<file path="config.mk">
export PLATFORM = asap7
export DESIGN_NAME = fetch_stage
export DESIGN_NICKNAME = d
export VERILOG_FILES = /design/src/rtl/fetch_stage.sv
export SDC_FILE = /design/constraint.sdc
export NUM_CORES = 1
export LEC_CHECK = 0
export BUFFER_PORTS_ARGS = -buffer_cell BUFx3_ASAP7_75t_R
export CAP_MARGIN = 20
export CORE_UTILIZATION = 55
export CORNER = TC
export CTS_CLUSTER_DIAMETER = 8
export DETAILED_ROUTE_END_ITERATION = 16
export PLACE_DENSITY_LB_ADDON = 0.12
export SLEW_MARGIN = 30
export SYNTH_ARGS = -nofsm -noshare
export SYNTH_HDL_FRONTEND = slang
export SYNTH_SLANG_ARGS = --single-unit
</file>
<file path="constraint.sdc">
# times in ps, capacitances in fF
create_clock -name clk1 -period 620 [get_ports clk1]
set_input_delay 124 -clock clk1 [delete_from_list [all_inputs] [get_ports clk1]]
set_output_delay 124 -clock clk1 [all_outputs]
set_load 0.5 [all_outputs]
</file>
<file path="src/rtl/fetch_stage.sv">
`default_nettype none
// ============================================================================
// Module   : fetch_stage
// Purpose  : PC owner and instruction fetch for the 8-bit pipelined core;
//            req/ack memory handshake feeding an IF/ID register.
// Revision : 1.0 - initial release
// ============================================================================
module fetch_stage #(
    parameter int              PC_W     = 8,
    parameter int              INSTR_W  = 16,
    parameter logic [PC_W-1:0] RESET_PC = 8'h00
) (
    input  logic               clk1,
    input  logic               rst,

    output logic               imem_req,
    output logic [PC_W-1:0]    imem_addr,
    input  logic               imem_ack,
    input  logic [INSTR_W-1:0] imem_rdata,

    input  logic               stall,
    input  logic               redirect,
    input  logic [PC_W-1:0]    redirect_pc,

    output logic [INSTR_W-1:0] ifid_instr,
    output logic [PC_W-1:0]    ifid_pc1,
    output logic               ifid_valid
);

    localparam logic [1:0] c_START = 2'd0;
    localparam logic [1:0] c_FETCH = 2'd1;
    localparam logic [1:0] c_HOLD  = 2'd2;
    localparam logic [1:0] c_DROP  = 2'd3;

    logic [1:0]         r_state,      w_state;
    logic [PC_W-1:0]    r_pc,         w_pc;
    logic [PC_W-1:0]    r_tgt,        w_tgt;
    logic [INSTR_W-1:0] r_buf,        w_buf;
    logic [PC_W-1:0]    r_buf_pc1,    w_buf_pc1;
    logic [INSTR_W-1:0] r_ifid_instr, w_ifid_instr;
    logic [PC_W-1:0]    r_ifid_pc1,   w_ifid_pc1;
    logic               r_ifid_valid, w_ifid_valid;
    logic [PC_W-1:0]    w_pc_inc;

    // Wraps modulo 2^PC_W by construction of the width.
    assign w_pc_inc = r_pc + PC_W'(1);

    always_comb begin
        w_state      = r_state;
        w_pc         = r_pc;
        w_tgt        = r_tgt;
        w_buf        = r_buf;
        w_buf_pc1    = r_buf_pc1;
        w_ifid_instr = r_ifid_instr;
        w_ifid_pc1   = r_ifid_pc1;
        w_ifid_valid = r_ifid_valid;

        case (r_state)
            c_START: begin
                w_state = c_FETCH;
            end

            c_FETCH: begin
                if (redirect) begin
                    w_ifid_valid = 1'b0;
                    if (imem_ack) begin
                        w_pc = redirect_pc;
                    end else begin
                        // Keep the address stable until the stale ack returns.
                        w_tgt   = redirect_pc;
                        w_state = c_DROP;
                    end
                end else if (imem_ack) begin
                    w_pc = w_pc_inc;
                    if (stall) begin
                        w_buf     = imem_rdata;
                        w_buf_pc1 = w_pc_inc;
                        w_state   = c_HOLD;
                    end else begin
                        w_ifid_instr = imem_rdata;
                        w_ifid_pc1   = w_pc_inc;
                        w_ifid_valid = 1'b1;
                    end
                end else if (!stall) begin
                    w_ifid_valid = 1'b0;
                end
            end

            c_HOLD: begin
                if (redirect) begin
                    w_pc         = redirect_pc;
                    w_ifid_valid = 1'b0;
                    w_state      = c_FETCH;
                end else if (!stall) begin
                    w_ifid_instr = r_buf;
                    w_ifid_pc1   = r_buf_pc1;
                    w_ifid_valid = 1'b1;
                    w_state      = c_FETCH;
                end
            end

            c_DROP: begin
                w_ifid_valid = 1'b0;
                if (redirect) begin
                    w_tgt = redirect_pc;
                end
                if (imem_ack) begin
                    w_pc    = redirect ? redirect_pc : r_tgt;
                    w_state = c_FETCH;
                end
            end

            default: begin
                w_state = c_START;
            end
        endcase
    end

    always_ff @(posedge clk1 or posedge rst) begin
        if (rst) begin
            r_state      <= c_START;
            r_pc         <= RESET_PC;
            r_tgt        <= '0;
            r_buf        <= '0;
            r_buf_pc1    <= '0;
            r_ifid_instr <= '0;
            r_ifid_pc1   <= '0;
            r_ifid_valid <= 1'b0;
        end else begin
            r_state      <= w_state;
            r_pc         <= w_pc;
            r_tgt        <= w_tgt;
            r_buf        <= w_buf;
            r_buf_pc1    <= w_buf_pc1;
            r_ifid_instr <= w_ifid_instr;
            r_ifid_pc1   <= w_ifid_pc1;
            r_ifid_valid <= w_ifid_valid;
        end
    end

    assign imem_req   = (r_state == c_FETCH) || (r_state == c_DROP);
    assign imem_addr  = r_pc;
    assign ifid_instr = r_ifid_instr;
    assign ifid_pc1   = r_ifid_pc1;
    assign ifid_valid = r_ifid_valid;

endmodule
`default_nettype wire
</file>
<file path="asap7_excerpts/config.mk">
# Some lines of asap7/config.mk
# The design's config.mk overrides what is set with ?=.
export DONT_USE_CELLS          = *x1p*_ASAP7* *xp*_ASAP7*
export DONT_USE_CELLS          += SDF* ICG*
export IO_PLACER_H             ?= M4
export IO_PLACER_V             ?= M5
export MIN_ROUTING_LAYER       ?= M2
export MIN_CLK_ROUTING_LAYER   ?= M4
export MAX_ROUTING_LAYER       ?= M7
</file>
<file path="asap7_excerpts/tech.lef">
# Some lines of asap7/lef/asap7_tech_1x_201209.lef
LAYER M2
  TYPE ROUTING ;
  DIRECTION HORIZONTAL ;
  WIDTH 0.018 ;
  PITCH 0.045 0.036 ;
END M2
LAYER M3
  TYPE ROUTING ;
  DIRECTION VERTICAL ;
  PITCH 0.036 ;
  WIDTH 0.018 ;
END M3
LAYER M4
  TYPE ROUTING ;
  DIRECTION HORIZONTAL ;
  PITCH 0.048 ;
  WIDTH 0.024 ;
END M4
LAYER M5
  TYPE ROUTING ;
  DIRECTION VERTICAL ;
  PITCH 0.048 ;
  WIDTH 0.024 ;
END M5
LAYER M6
  TYPE ROUTING ;
  DIRECTION HORIZONTAL ;
  PITCH 0.064 ;
  WIDTH 0.032 ;
END M6
LAYER M7
  TYPE ROUTING ;
  DIRECTION VERTICAL ;
  PITCH 0.064 ;
  WIDTH 0.032 ;
  TYPE ROUTING ;
  DIRECTION VERTICAL ;
END M7
# Some lines of asap7/lef/asap7sc7p5t_28_R_1x_220121a.lef
SITE asap7sc7p5t
  CLASS CORE ;
  SIZE 0.054 BY 0.270 ;
END asap7sc7p5t
</file>
<file path="asap7_excerpts/setRC.tcl">
# Some lines of asap7/setRC.tcl
# kohm/um and fF/um, for estimates until the routed wires are extracted.
set_layer_rc -layer M2 -resistance 4.62311E-02 -capacitance 1.84542E-01
set_layer_rc -layer M3 -resistance 3.63251E-02 -capacitance 1.53955E-01
set_layer_rc -layer M4 -resistance 2.03083E-02 -capacitance 1.89434E-01
set_layer_rc -layer M5 -resistance 1.93005E-02 -capacitance 1.71593E-01
set_layer_rc -layer M6 -resistance 1.18619E-02 -capacitance 1.76146E-01
set_layer_rc -layer M7 -resistance 1.25311E-02 -capacitance 1.47030E-01
set_wire_rc -signal -resistance 3.23151E-02 -capacitance 1.73323E-01
set_wire_rc -clock -resistance 5.13971E-02 -capacitance 1.44549E-01
</file>
<file path="asap7_excerpts/cells.lib">
/* Excerpt of the cell library that the flow read, with its values unchanged. It holds, for a
   selection of cell families, the type with the most instances after synthesis of run 1. Some cells
   of the worst setup path after synthesis of run 1 are included. Delay tables are given for some
   arcs of that path, cut to the rows and columns near its slews and loads. All files have the units
   and conditions of the first. Everything else is left out. */
/* asap7/lib/NLDM/asap7sc7p5t_INVBUF_RVT_TT_nldm_220122.lib.gz */
library (asap7sc7p5t_INVBUF_RVT_TT_nldm_211120) {
  delay_model : table_lookup;
  capacitive_load_unit (1,ff);
  leakage_power_unit : "1pW";
  time_unit : "1ps";
  voltage_unit : "1V";
  input_threshold_pct_fall : 50;
  input_threshold_pct_rise : 50;
  nom_temperature : 25;
  nom_voltage : 0.7;
  output_threshold_pct_fall : 50;
  output_threshold_pct_rise : 50;
  slew_lower_threshold_pct_fall : 10;
  slew_lower_threshold_pct_rise : 10;
  slew_upper_threshold_pct_fall : 90;
  slew_upper_threshold_pct_rise : 90;
  operating_conditions (PVT_0P7V_25C) {
    process : 1;
    temperature : 25;
    voltage : 0.7;
  }
  lu_table_template (delay_template_7x7_x1) {
    variable_1 : input_net_transition;
    variable_2 : total_output_net_capacitance;
  }
  cell (BUFx2_ASAP7_75t_R) {
    area : 0.0729;
    pin (Y) {
      direction : output;
      function : "A";
      timing () {
        related_pin : "A";
        timing_sense : positive_unate;
        timing_type : combinational;
        cell_fall (delay_template_7x7_x1) {
          index_1 ("10, 20, 40, 80");
          index_2 ("5.76, 11.52, 23.04");
          values ( \
            "28.4881, 38.1668, 57.0363", \
            "32.0155, 41.7962, 60.6564", \
            "38.7057, 48.4234, 67.1997", \
            "48.1008, 57.9234, 76.8625" \
          );
        }
      }
    }
    pin (A) {
      direction : input;
      capacitance : 0.534279;
    }
  }
  cell (INVx1_ASAP7_75t_R) {
    area : 0.04374;
    leakage_power () {
      value : 51.1588;
    }
    pin (Y) {
      direction : output;
      function : "!A";
      timing () {
        related_pin : "A";
        timing_sense : negative_unate;
        timing_type : combinational;
        cell_fall (delay_template_7x7_x1) {
          index_1 ("5, 10");
          index_2 ("0.72, 1.44, 2.88");
          values ( \
            "6.00518, 8.39622, 13.0781", \
            "7.71302, 10.1596, 14.8368" \
          );
        }
      }
    }
    pin (A) {
      direction : input;
      capacitance : 0.619928;
    }
  }
}
/* asap7/lib/NLDM/asap7sc7p5t_OA_RVT_TT_nldm_211120.lib.gz */
library (asap7sc7p5t_OA_RVT_TT_nldm_211120) {
  lu_table_template (delay_template_7x7_x1) {
    variable_1 : input_net_transition;
    variable_2 : total_output_net_capacitance;
  }
  cell (OA21x2_ASAP7_75t_R) {
    area : 0.10206;
    pin (Y) {
      direction : output;
      function : "(A1 * B) + (A2 * B)";
      timing () {
        related_pin : "A2";
        timing_sense : positive_unate;
        timing_type : combinational;
        cell_fall (delay_template_7x7_x1) {
          index_1 ("20, 40");
          index_2 ("1.44, 2.88");
          values ( \
            "28.2634, 31.7266", \
            "34.282, 37.7652" \
          );
        }
      }
    }
    pin (A1) {
      direction : input;
      capacitance : 0.554684;
    }
    pin (A2) {
      direction : input;
      capacitance : 0.584891;
    }
    pin (B) {
      direction : input;
      capacitance : 0.572654;
    }
  }
}
/* asap7/lib/NLDM/asap7sc7p5t_SEQ_RVT_TT_nldm_220123.lib */
library (asap7sc7p5t_SEQ_RVT_TT_nldm_220123) {
  cell (DFFASRHQNx1_ASAP7_75t_R) {
    area : 0.37908;
    leakage_power () {
      value : 288.555;
    }
    pin (QN) {
      direction : output;
      function : "IQN";
    }
    pin (CLK) {
      direction : input;
      capacitance : 0.462899;
    }
    pin (D) {
      direction : input;
      capacitance : 0.561679;
    }
    pin (RESETN) {
      direction : input;
      capacitance : 0.73979;
    }
    pin (SETN) {
      direction : input;
      capacitance : 1.07945;
    }
    ff (IQN,IQNN) {
      clear : "!SETN";
      clocked_on : "CLK";
      next_state : "!D";
      preset : "!RESETN";
    }
  }
}
/* asap7/lib/NLDM/asap7sc7p5t_SIMPLE_RVT_TT_nldm_211120.lib.gz */
library (asap7sc7p5t_SIMPLE_RVT_TT_nldm_211120) {
  lu_table_template (delay_template_7x7_x1) {
    variable_1 : input_net_transition;
    variable_2 : total_output_net_capacitance;
  }
  cell (NAND2x1_ASAP7_75t_R) {
    area : 0.08748;
    leakage_power () {
      value : 91.2355;
    }
    pin (Y) {
      direction : output;
      function : "(!A) + (!B)";
    }
    pin (A) {
      direction : input;
      capacitance : 0.990183;
    }
    pin (B) {
      direction : input;
      capacitance : 0.990331;
    }
  }
  cell (OR2x2_ASAP7_75t_R) {
    area : 0.08748;
    pin (Y) {
      direction : output;
      function : "(A) + (B)";
      timing () {
        related_pin : "A";
        timing_sense : positive_unate;
        timing_type : combinational;
        cell_fall (delay_template_7x7_x1) {
          index_1 ("20, 40");
          index_2 ("1.44, 2.88, 5.76");
          values ( \
            "27.2694, 30.695, 36.3814", \
            "31.9169, 35.3714, 41.1203" \
          );
        }
      }
    }
    pin (A) {
      direction : input;
      capacitance : 0.506717;
    }
    pin (B) {
      direction : input;
      capacitance : 0.520764;
    }
  }
}
</file>
Cells and area after synthesis of run 1, for the excerpt's cell types.
Cells by type: DFFASRHQNx1 (count 67, total area 25.398 um^2); NAND2x1 (count 53, total area 4.636 um^2); INVx1 (count 48, total area 2.100 um^2); OA21x2 (count 28, total area 2.858 um^2); BUFx2 (count 20, total area 1.458 um^2); OR2x2 (count 6, total area 0.525 um^2); other types (23) (count 137, total area 14.390 um^2); all cells (count 359, total area 51.365 um^2).

Slew, load and delay along the worst setup path after synthesis of run 1. Ideal clock, no wire load.

Kind: input -> register. Arrival at the input port: 124.0 ps.

Arcs: INVx1 (pins A to Y, transitions rise to fall, slew at the input 0.0 ps, fanout 3, load 1.64 fF, arc delay 7.3 ps, arrival at the output 131.3 ps); OR3x1 (pins C to Y, transitions fall to fall, slew at the input 12.1 ps, fanout 4, load 2.61 fF, arc delay 37.9 ps, arrival at the output 169.2 ps); OR2x2 (pins A to Y, transitions fall to fall, slew at the input 24.6 ps, fanout 3, load 1.70 fF, arc delay 28.9 ps, arrival at the output 198.2 ps); BUFx3 (pins A to Y, transitions fall to fall, slew at the input 12.2 ps, fanout 10, load 9.02 fF, arc delay 28.9 ps, arrival at the output 227.0 ps); BUFx2 (pins A to Y, transitions fall to fall, slew at the input 24.5 ps, fanout 10, load 5.85 fF, arc delay 33.7 ps, arrival at the output 260.7 ps); OA21x2 (pins A2 to Y, transitions fall to fall, slew at the input 24.1 ps, fanout 1, load 0.56 fF, arc delay 27.4 ps, arrival at the output 288.1 ps).

Data arrival time: 288.1 ps. Data required time: 611.6 ps. Path slack: 323.5 ps.

==> results_dict.tcl, run 1 <==
set metrics [dict create \
    final_util_pct 68.2 \
    syn_area_um2 51.4 \
    hp-class "flip-flop to flip-flop" \
    worstPathCellList "INVx2, NAND2x1, AOI21x1, OA211x2, AOI21x1" \
    clock_latency_ps 62 \
    finalMaxSlewViolations 0 \
    num_antenna_cells 0 \
    fin_cells 553 \
    clkPwrFrac_pct 18.7 \
    hpwl_um 655 \
    cts_setup_buffers 0 \
    cp_max_fo 24 \
    syn_area_per_cell_um2 0.143 \
    slew-limit-headroom_pct 37.8 \
    ir_worst_vdd_v 0.00193 \
    drc 0 \
    die_w_um 11.7 \
    final_nets 507 \
    worst_slack_ps 202 \
    power_frac_comb_pct 34.0 \
    worstSetupStartpointType "flip-flop" \
    power.leakage_nw 42.4 \
    ctsLongestPathBuffers 2 \
    yosysWarnings 1 \
    powerDensity_nw_per_um2 6840 \
    finalWirelength_um 936 \
    pre_cts_ws_ps 197 \
    switching_share_pct 32.7 \
    tritoncts "done" \
    die_y_um 11.7 \
    dieArea_um2 136 \
    cts_hold_buf 0 \
    setup_viol 0 \
    tns_ps 0 \
    yosysTopAreaCell "DFFASRHQNx1" \
    outcome "finished, final reports clean" \
    synth_cell_types 29 \
    crit_buf_inv 1 \
    p_seq_share_pct 47.2 \
    critPathArrivalTime_ps 459 \
    critical-path-top-delay-family "compound AO/OA/AOI/OAI gates" \
    drive_above_1_share_pct 32.7 \
    vias 3590 \
    worst_path_max_delay_cell "DFFASRHQNx1" \
    hold_viol_final 0 \
    drt-initial-drc-count 68 \
    wl_per_cell_um 1.69 \
    cpMostUsedCell "AOI21x1" \
    grt_pass1_vias 3372 \
    rsz0062_at_grt "false" \
    cts_max_level 3 \
    yosys.area.top_type_share_pct 49.4 \
    fill_cells 500 \
    grt_max_degree 49 \
    area_growth_pct 20.5 \
    fmax_mhz 2400 \
    endpoint_kind "flip-flop" \
    reg2reg_setup_slack_ps 202 \
    overflow 0 \
    place.gp.congestion 0.515 \
    synth-seq-cells 67 \
    track_usage_pct 8.62 \
    drv_cap 0 \
    final.setup_skew_ps 5.02 \
    drt.antenna.violating_nets 0 \
    synth.area.top_cells "DFFASRHQNx1 (49%), NAND2x1 (9.0%), AO21x1 (7.5%)" \
    rows 35 \
    final.period_utilization_pct 67.3 \
    synth_cells 359 \
    boundaryPins 63 \
    design_area_um2 61.9 \
    cts.sinks 67 \
    grt_pass1_wl_um 1550 \
    cts_resized 0 \
    numCtsBuffers 9 \
    required_ps 662 \
    p_sw_mw 0.138 \
    clock-root-buffer "BUFx2" \
    fp.coreArea_um2 90.8 \
    clk_pin_slew_ps 34 \
    vias_per_cell 6.49 \
    io_buffers 62 \
    min_period_ps 418 \
    dpl.cell_count 535 \
    cpPeakStageDelay_ps 114 \
    postPlaceCellArea_um2 60.0 \
    internal-power_mw 0.285 \
    yosysSeqAreaShare_pct 49.4 \
    initial_core_util_pct 56.5 \
    critPathKind "flip-flop to flip-flop" \
    worstMarginPinSlew_ps 199 \
    drtPass1Iterations 4 \
]
==> per-stage QoR <==
stage          hold WS [ps]  power (mW)
6_report               55.5       0.423
5_1_grt                56.5       0.438
4_1_cts                56.0       0.423
3_5_place_dp           58.4       0.347
3_3_place_gp           57.3       0.345
2_1_floorplan          55.2       0.304
==> path summary, 6_finish.rpt <==
| path | from | end | cells past startpoint |
|---|---|---|---|
| min reg2reg | ifid_pc1[2] | ifid_pc1[2] | 1 |
| max | r_state[1] | ifid_pc1[2] | 5 |
| min in group asynchronous | rst | ifid_instr[7] | 2 |
| max reg2reg | r_state[1] | ifid_pc1[2] | 5 |
| max in group asynchronous | rst | ifid_instr[1] | 3 |
| min | ifid_pc1[2] | ifid_pc1[2] | 1 |
==> synth_stat cells, drive strengths merged <==
master	count
OA31	1
XOR2	1
OR4	1
OAI21	3
AO32	5
INV	50
AND3	5
OR5	1
OR3	5
AOI21	7
XNOR2	5
AND2	7
OA211	27
NAND2	53
OR2	6
AOI22	8
NOR2	9
OA21	28
DFFASRHQN	67
TIEHI	1
BUF	23
AO21	44
AO22	2
==> state kept, by name (all words and copies together), names as in the netlist <==
signal      count
ifid_instr     16
ifid_pc1        8
ifid_valid      1
imem_addr       8
r_buf          16
r_buf_pc1       8
r_state         2
r_tgt           8
==> power groups by stage <==
stage	registers (mW)	clock network (mW)	logic, mW
floorplan	0.197	0	0.107
global placement	0.203	0	0.142
detailed placement	0.204	0	0.144
CTS	0.200	0.0792	0.144
global route	0.202	0.0836	0.152
finish	0.200	0.0793	0.144
==> routing by layer <==
metal	routed length (µm)	track usage, %	up-vias
M7	0	0	-
M1	-	-	1364
M6	0	0	0
M4	93	2.63	42
M2	353	19.8	1971
M3	450	17.0	213
M5	38	2.97	0
==> logic make-up (layout without fill, tap and decap cells) <==
logic type | Yosys count | after routing | share of synthesized area, %
buffers and inverters | 73 | 131 | 7.86
XOR/XNOR | 6 | 6 | 1.90
AO/OA/AOI/OAI | 125 | 125 | 25.8
flip-flops | 67 | 67 | 49.4
other | 1 | 67 | 0.0852
AND/OR/NAND/NOR | 87 | 87 | 14.9
==> layout by cell type (no fill, tap or decap), drive strengths merged <==
master     Yosys  layout
BUF           23      76
DFFASRHQN     67      67
TIEHI          1      67
INV           50      55
NAND2         53      53
AO21          44      44
OA21          28      28
OA211         27      27
NOR2           9       9
AOI22          8       8
AOI21          7       7
AND2           7       7
OR2            6       6
OR3            5       5
AND3           5       5
AO32           5       5
XNOR2          5       5
OAI21          3       3
AO22           2       2
OR4            1       1
OR5            1       1
XOR2           1       1
OA31           1       1
==> area by class of cell <==
class                           count  area, µm²  area share (%)
Clock buffer                       11       1.04            1.67
Clock inverter                      5      0.423           0.683
Inverter                           50       2.25            3.63
Multi-Input combinational cell    218       21.9            35.4
Sequential cell                    67       25.4            41.0
Tap cell                           70       2.04            3.30
Tie cell                           67       2.93            4.73
Timing Repair Buffer               65       5.95            9.61
Power figures use the tool's default switching activity.
==> inputs of run 2 (changes only) <==
--- a/config.mk
+++ b/config.mk
@@ -7,7 +7,7 @@
 export LEC_CHECK = 0
 export BUFFER_PORTS_ARGS = -buffer_cell BUFx3_ASAP7_75t_R
 export CAP_MARGIN = 20
-export CORE_UTILIZATION = 55
+export CORE_UTILIZATION = 52
 export CORNER = TC
 export CTS_CLUSTER_DIAMETER = 8
 export DETAILED_ROUTE_END_ITERATION = 16
==> constraint.sdc (replaced) <==
# times in ps, capacitances in fF
create_clock -name clk1 -period 373 [get_ports clk1]
set_input_delay 74.6 -clock clk1 [delete_from_list [all_inputs] [get_ports clk1]]
set_output_delay 74.6 -clock clk1 [all_outputs]
set_load 0.5 [all_outputs]
==> results_dict.tcl, run 2 (synthesized netlist as in run 1, its figures left out) <==
set metrics [dict create \
    grt_max_degree 39 \
    critical-path-top-delay-family "simple AND/OR/NAND/NOR gates" \
    crit_buf_inv 1 \
    worstMarginPinSlew_ps 173 \
    drtPass1Iterations 3 \
    final_nets 513 \
    total_power_mw 0.728 \
    ctsLongestPathBuffers 2 \
    required_ps 419 \
    worstSetupStartpointType "flip-flop" \
    grt_pass1_wl_um 1550 \
    place.gp.congestion 0.525 \
    rows 36 \
    area_growth_pct 22.1 \
    drt-initial-drc-count 119 \
    powerDensity_nw_per_um2 11600 \
    fmax_mhz 3190 \
    cpPeakStageDelay_ps 76 \
    worst_path_max_delay_cell "AND2x2" \
    num_antenna_cells 0 \
    cts.sinks 67 \
    setup_viol 0 \
    tns_ps 0 \
    ir_worst_vdd_v 0.00402 \
    min_period_ps 314 \
    io_buffers 62 \
    drc 0 \
    hp-class "input port to flip-flop" \
    initial_core_util_pct 53.5 \
    drv_cap 0 \
    clk_pin_slew_ps 38 \
    track_usage_pct 8.54 \
    tritoncts "done" \
    cts_max_level 3 \
    cp_max_fo 29 \
    fp.coreArea_um2 96.1 \
    clock_latency_ps 64 \
    die_y_um 11.9 \
    slew-limit-headroom_pct 46.0 \
    drive_above_1_share_pct 33.5 \
    mostFrequentLayoutCells "BUFx3 (68), DFFASRHQNx1 (67), TIEHIx1 (67), NAND2x1 (53), INVx1 (47)" \
    power.leakage_nw 43.4 \
    critPathKind "flip-flop to flip-flop" \
    rsz0062_at_grt "false" \
    outcome "finished, final reports clean" \
    cts_setup_buffers 0 \
    grt_pass1_vias 3365 \
    finalMaxSlewViolations 0 \
    drt.antenna.violating_nets 0 \
    layout_commonest_cell "BUFx3" \
    die_w_um 11.9 \
    hpwl_um 685 \
    dieArea_um2 143 \
    numCtsBuffers 9 \
    cts_resized 0 \
    clock-root-buffer "BUFx2" \
    vias_per_cell 6.40 \
    worstPathCellList "INVx2, AND2x2, AOI21x1, NAND2x1, OA31x2" \
    routed-wl-m3_um 466 \
    wl_m4_um 95 \
    wl_per_cell_um 1.69 \
    hold_viol_final 0 \
    final.period_utilization_pct 84.1 \
    overflow 0 \
    critPathArrivalTime_ps 360 \
    final.setup_skew_ps 6.57 \
    endpoint_kind "flip-flop" \
    boundaryPins 63 \
    finalWirelength_um 948 \
    vias 3592 \
    cts_hold_buf 0 \
    wl_m2_um 346 \
]
## run 2: layer usage
metal,track usage (%),part of all wire (%),up-vias
M7,0,0,-
M6,0,0,0
M5,3.04,4.2,0
M4,2.56,10,44
M3,17.2,49,186
M2,19.3,36,1986
M1,-,-,1376
## run 2: worst reg2reg max path, stage by stage (launching register included)
cell         delay [ps]
DFFASRHQNx1          71
INVx2                28
AND2x2               77
AOI21x1              64
NAND2x1              26
OA31x2               31
## run 2: through the flow
stage / hold slack (ps) / instances / utilization (%) / area, µm² / setup slack, ps
2_1_floorplan: 55.2 / 425 / - / 54.3 / 90.9
3_5_place_dp: 58.5 / 545 / 63.4 / 60.9 / 65.0
3_3_place_gp: 57.7 / 545 / 63.4 / 60.9 / 73.3
4_1_cts: 22.1 / 561 / 65.3 / 62.7 / 62.3
6_report: 24.5 / 561 / 65.3 / 62.7 / 59.2
5_1_grt: 17.3 / 561 / 65.3 / 62.7 / 47.1
## run 2: report_power, final
group | switching, mW | leakage, nW | internal (mW)
clock | 0.0803 | 2.20 | 0.0735
sequential | 0.0443 | 12.1 | 0.282
combinational | 0.105 | 29.1 | 0.142
total | 0.230 | 43.4 | 0.498
## run 2: final cells by class
class                   instances  area [µm²]
inverters                      50        2.25
fillers                       517        33.3
clock buffers                  13        1.47
repair buffers                 71        6.39
clock inverters                 3       0.292
tie cells                      67        2.93
multi-input cells             218        21.9
well taps                      72        2.10
flip-flops and latches         67        25.4
## run 2: path summary, 6_finish.rpt
| path | startpoint | cells after the start | slack, ps | to |
|---|---|---|---|---|
| max | r_state[1] | 5 | 59 | imem_addr[7] |
| min | imem_rdata[4] | 2 | 25 | r_buf[4] |
| max reg2reg | r_state[1] | 5 | 59 | imem_addr[7] |
| min reg2reg | ifid_pc1[5] | 1 | 55 | ifid_pc1[5] |
| max in group asynchronous | rst | 3 | 231 | imem_addr[1] |
| min in group asynchronous | rst | 2 | 39 | ifid_instr[7] |
==> inputs of run 3 (changes only) <==
--- a/config.mk
+++ b/config.mk
@@ -7,7 +7,7 @@
 export LEC_CHECK = 0
 export BUFFER_PORTS_ARGS = -buffer_cell BUFx3_ASAP7_75t_R
 export CAP_MARGIN = 20
-export CORE_UTILIZATION = 52
+export CORE_UTILIZATION = 55
 export CORNER = TC
 export CTS_CLUSTER_DIAMETER = 8
 export DETAILED_ROUTE_END_ITERATION = 16
==> constraint.sdc (replaced) <==
# times in ps, capacitances in fF
create_clock -name clk1 -period 310 [get_ports clk1]
set_input_delay 62 -clock clk1 [delete_from_list [all_inputs] [get_ports clk1]]
set_output_delay 62 -clock clk1 [all_outputs]
set_load 0.5 [all_outputs]
==> results_dict.tcl, run 3 (synthesized netlist as in run 1, its figures left out) <==
set metrics [dict create \
    timing.rr.end "ifid_instr[11]" \
    drt-initial-drc-count 121 \
    die_w_um 11.7 \
    grt_pass1_wl_um 1560 \
    p_sw_mw 0.279 \
    drive_above_1_share_pct 34.3 \
    numCtsBuffers 9 \
    critPathKind "flip-flop to flip-flop" \
    cp_max_fo 15 \
    r2r_start "r_state[0]" \
    slew-limit-headroom_pct 54.5 \
    p_seq_share_pct 45.4 \
    worst_slack_ps 31.0 \
    cts_hold_buf 0 \
    rsz0062_at_grt "false" \
    final_util_pct 69.3 \
    internal-power_mw 0.579 \
    finalWirelength_um 942 \
    place.gp.congestion 0.524 \
    drc 0 \
    clock_latency_ps 63 \
    critPathArrivalTime_ps 324 \
    cts_max_level 3 \
    regArea_um2 25.4 \
    fmax_mhz 3580 \
    final.setup_skew_ps 5.86 \
    setup_viol 0 \
    postPlaceCellArea_um2 61.4 \
    total_power_mw 0.857 \
    design_area_um2 62.9 \
    drv_cap 0 \
    outcome "finished, final reports clean" \
    powerDensity_nw_per_um2 13600 \
    fp.coreArea_um2 90.8 \
    boundaryPins 63 \
    vias 3667 \
    mostFrequentLayoutCells "BUFx3 (74), DFFASRHQNx1 (67), TIEHIx1 (67), NAND2x1 (53), INVx1 (47)" \
    track_usage_pct 8.73 \
    finalMaxSlewViolations 0 \
    grt_max_degree 68 \
    cts_resized 0 \
    hold_viol_final 0 \
    power.leakage_nw 43.7 \
    final.period_utilization_pct 90.0 \
    area_growth_pct 22.5 \
    die_y_um 11.7 \
    hpwl_um 690 \
    initial_core_util_pct 56.5 \
    fill_cells 509 \
    vias_per_cell 6.49 \
    pre_cts_ws_ps 39.1 \
    reg2reg_depth 5 \
    clkPwrFrac_pct 18.7 \
    clk_pin_slew_ps 38 \
    worstMarginPinSlew_ps 146 \
    grt_pass1_vias 3455 \
    io_buffers 62 \
    endpoint_kind "flip-flop" \
    min_period_ps 279 \
    drt.antenna.violating_nets 0 \
    worstSetupStartpointType "flip-flop" \
    wl_per_cell_um 1.67 \
    reg2reg_setup_slack_ps 31 \
    ir_worst_vdd_v 0.00368 \
    overflow 0 \
    multiInputGateArea_um2 21.9 \
    dieArea_um2 136 \
    rows 35 \
    clock-root-buffer "BUFx2" \
    tritoncts "done" \
    power_frac_comb_pct 35.9 \
    tns_ps 0 \
    cts.sinks 67 \
    ctsLongestPathBuffers 2 \
    switching_share_pct 32.5 \
    cts_setup_buffers 0 \
    final_nets 519 \
    num_antenna_cells 0 \
    layout_commonest_cell "BUFx3" \
    hp-class "input port to async pin" \
    required_ps 355 \
    drtPass1Iterations 3 \
]
==> run 3: layout make-up <==
cell class                 count  share of cell area (%)
timing repair buffer          77                    11.0
clock inverter                 4                   0.626
tie                           67                    4.66
tap                           70                    3.24
clock buffer                  12                    1.76
inverter                      50                    3.57
multi-input combinational    218                    34.8
sequential                    67                    40.4
==> run 3: metal layers <==
metal,vias up,global-route usage [%],routed length (µm)
M7,-,0,0
M6,0,0,0
M5,0,2.88,33
M4,40,2.31,84
M3,230,16.7,449
M2,2010,21.2,374
M1,1387,-,-
==> run 3: how the worst max path moves through the flow <==
stage               cells past startpoint  slack [ps]    startpoint             end
CTS                                     5          32  imem_addr[3]     ifid_pc1[7]
global route                            5          24    r_state[0]  ifid_instr[13]
floorplan                               7          28    r_state[1]    imem_addr[7]
global placement                        5          39  imem_addr[3]     ifid_pc1[7]
detailed placement                      5          39  imem_addr[3]     ifid_pc1[7]
finish                                  5          31    r_state[0]  ifid_instr[11]
==> run 3: through the flow <==
step,cells,hold slack [ps]
finish,565,12.0
global route,565,5.83
CTS,565,9.94
detailed placement,549,57.5
global placement,549,57.3
floorplan,425,55.2
==> run 3: power groups by stage <==
stage	Combinational, mW	Clock, mW	Sequential, mW
floorplan	0.214	0	0.394
global placement	0.304	0	0.396
detailed placement	0.309	0	0.398
CTS	0.310	0.162	0.390
global route	0.325	0.170	0.394
finish	0.307	0.161	0.389
==> run 3: worst max-delay path, stage by stage, from the launching register on <==
cell and delay [ps]:
DFFASRHQNx1 95, NAND2x1 39, BUFx3 36, AO21x1 27, BUFx3 33, AO21x1 26
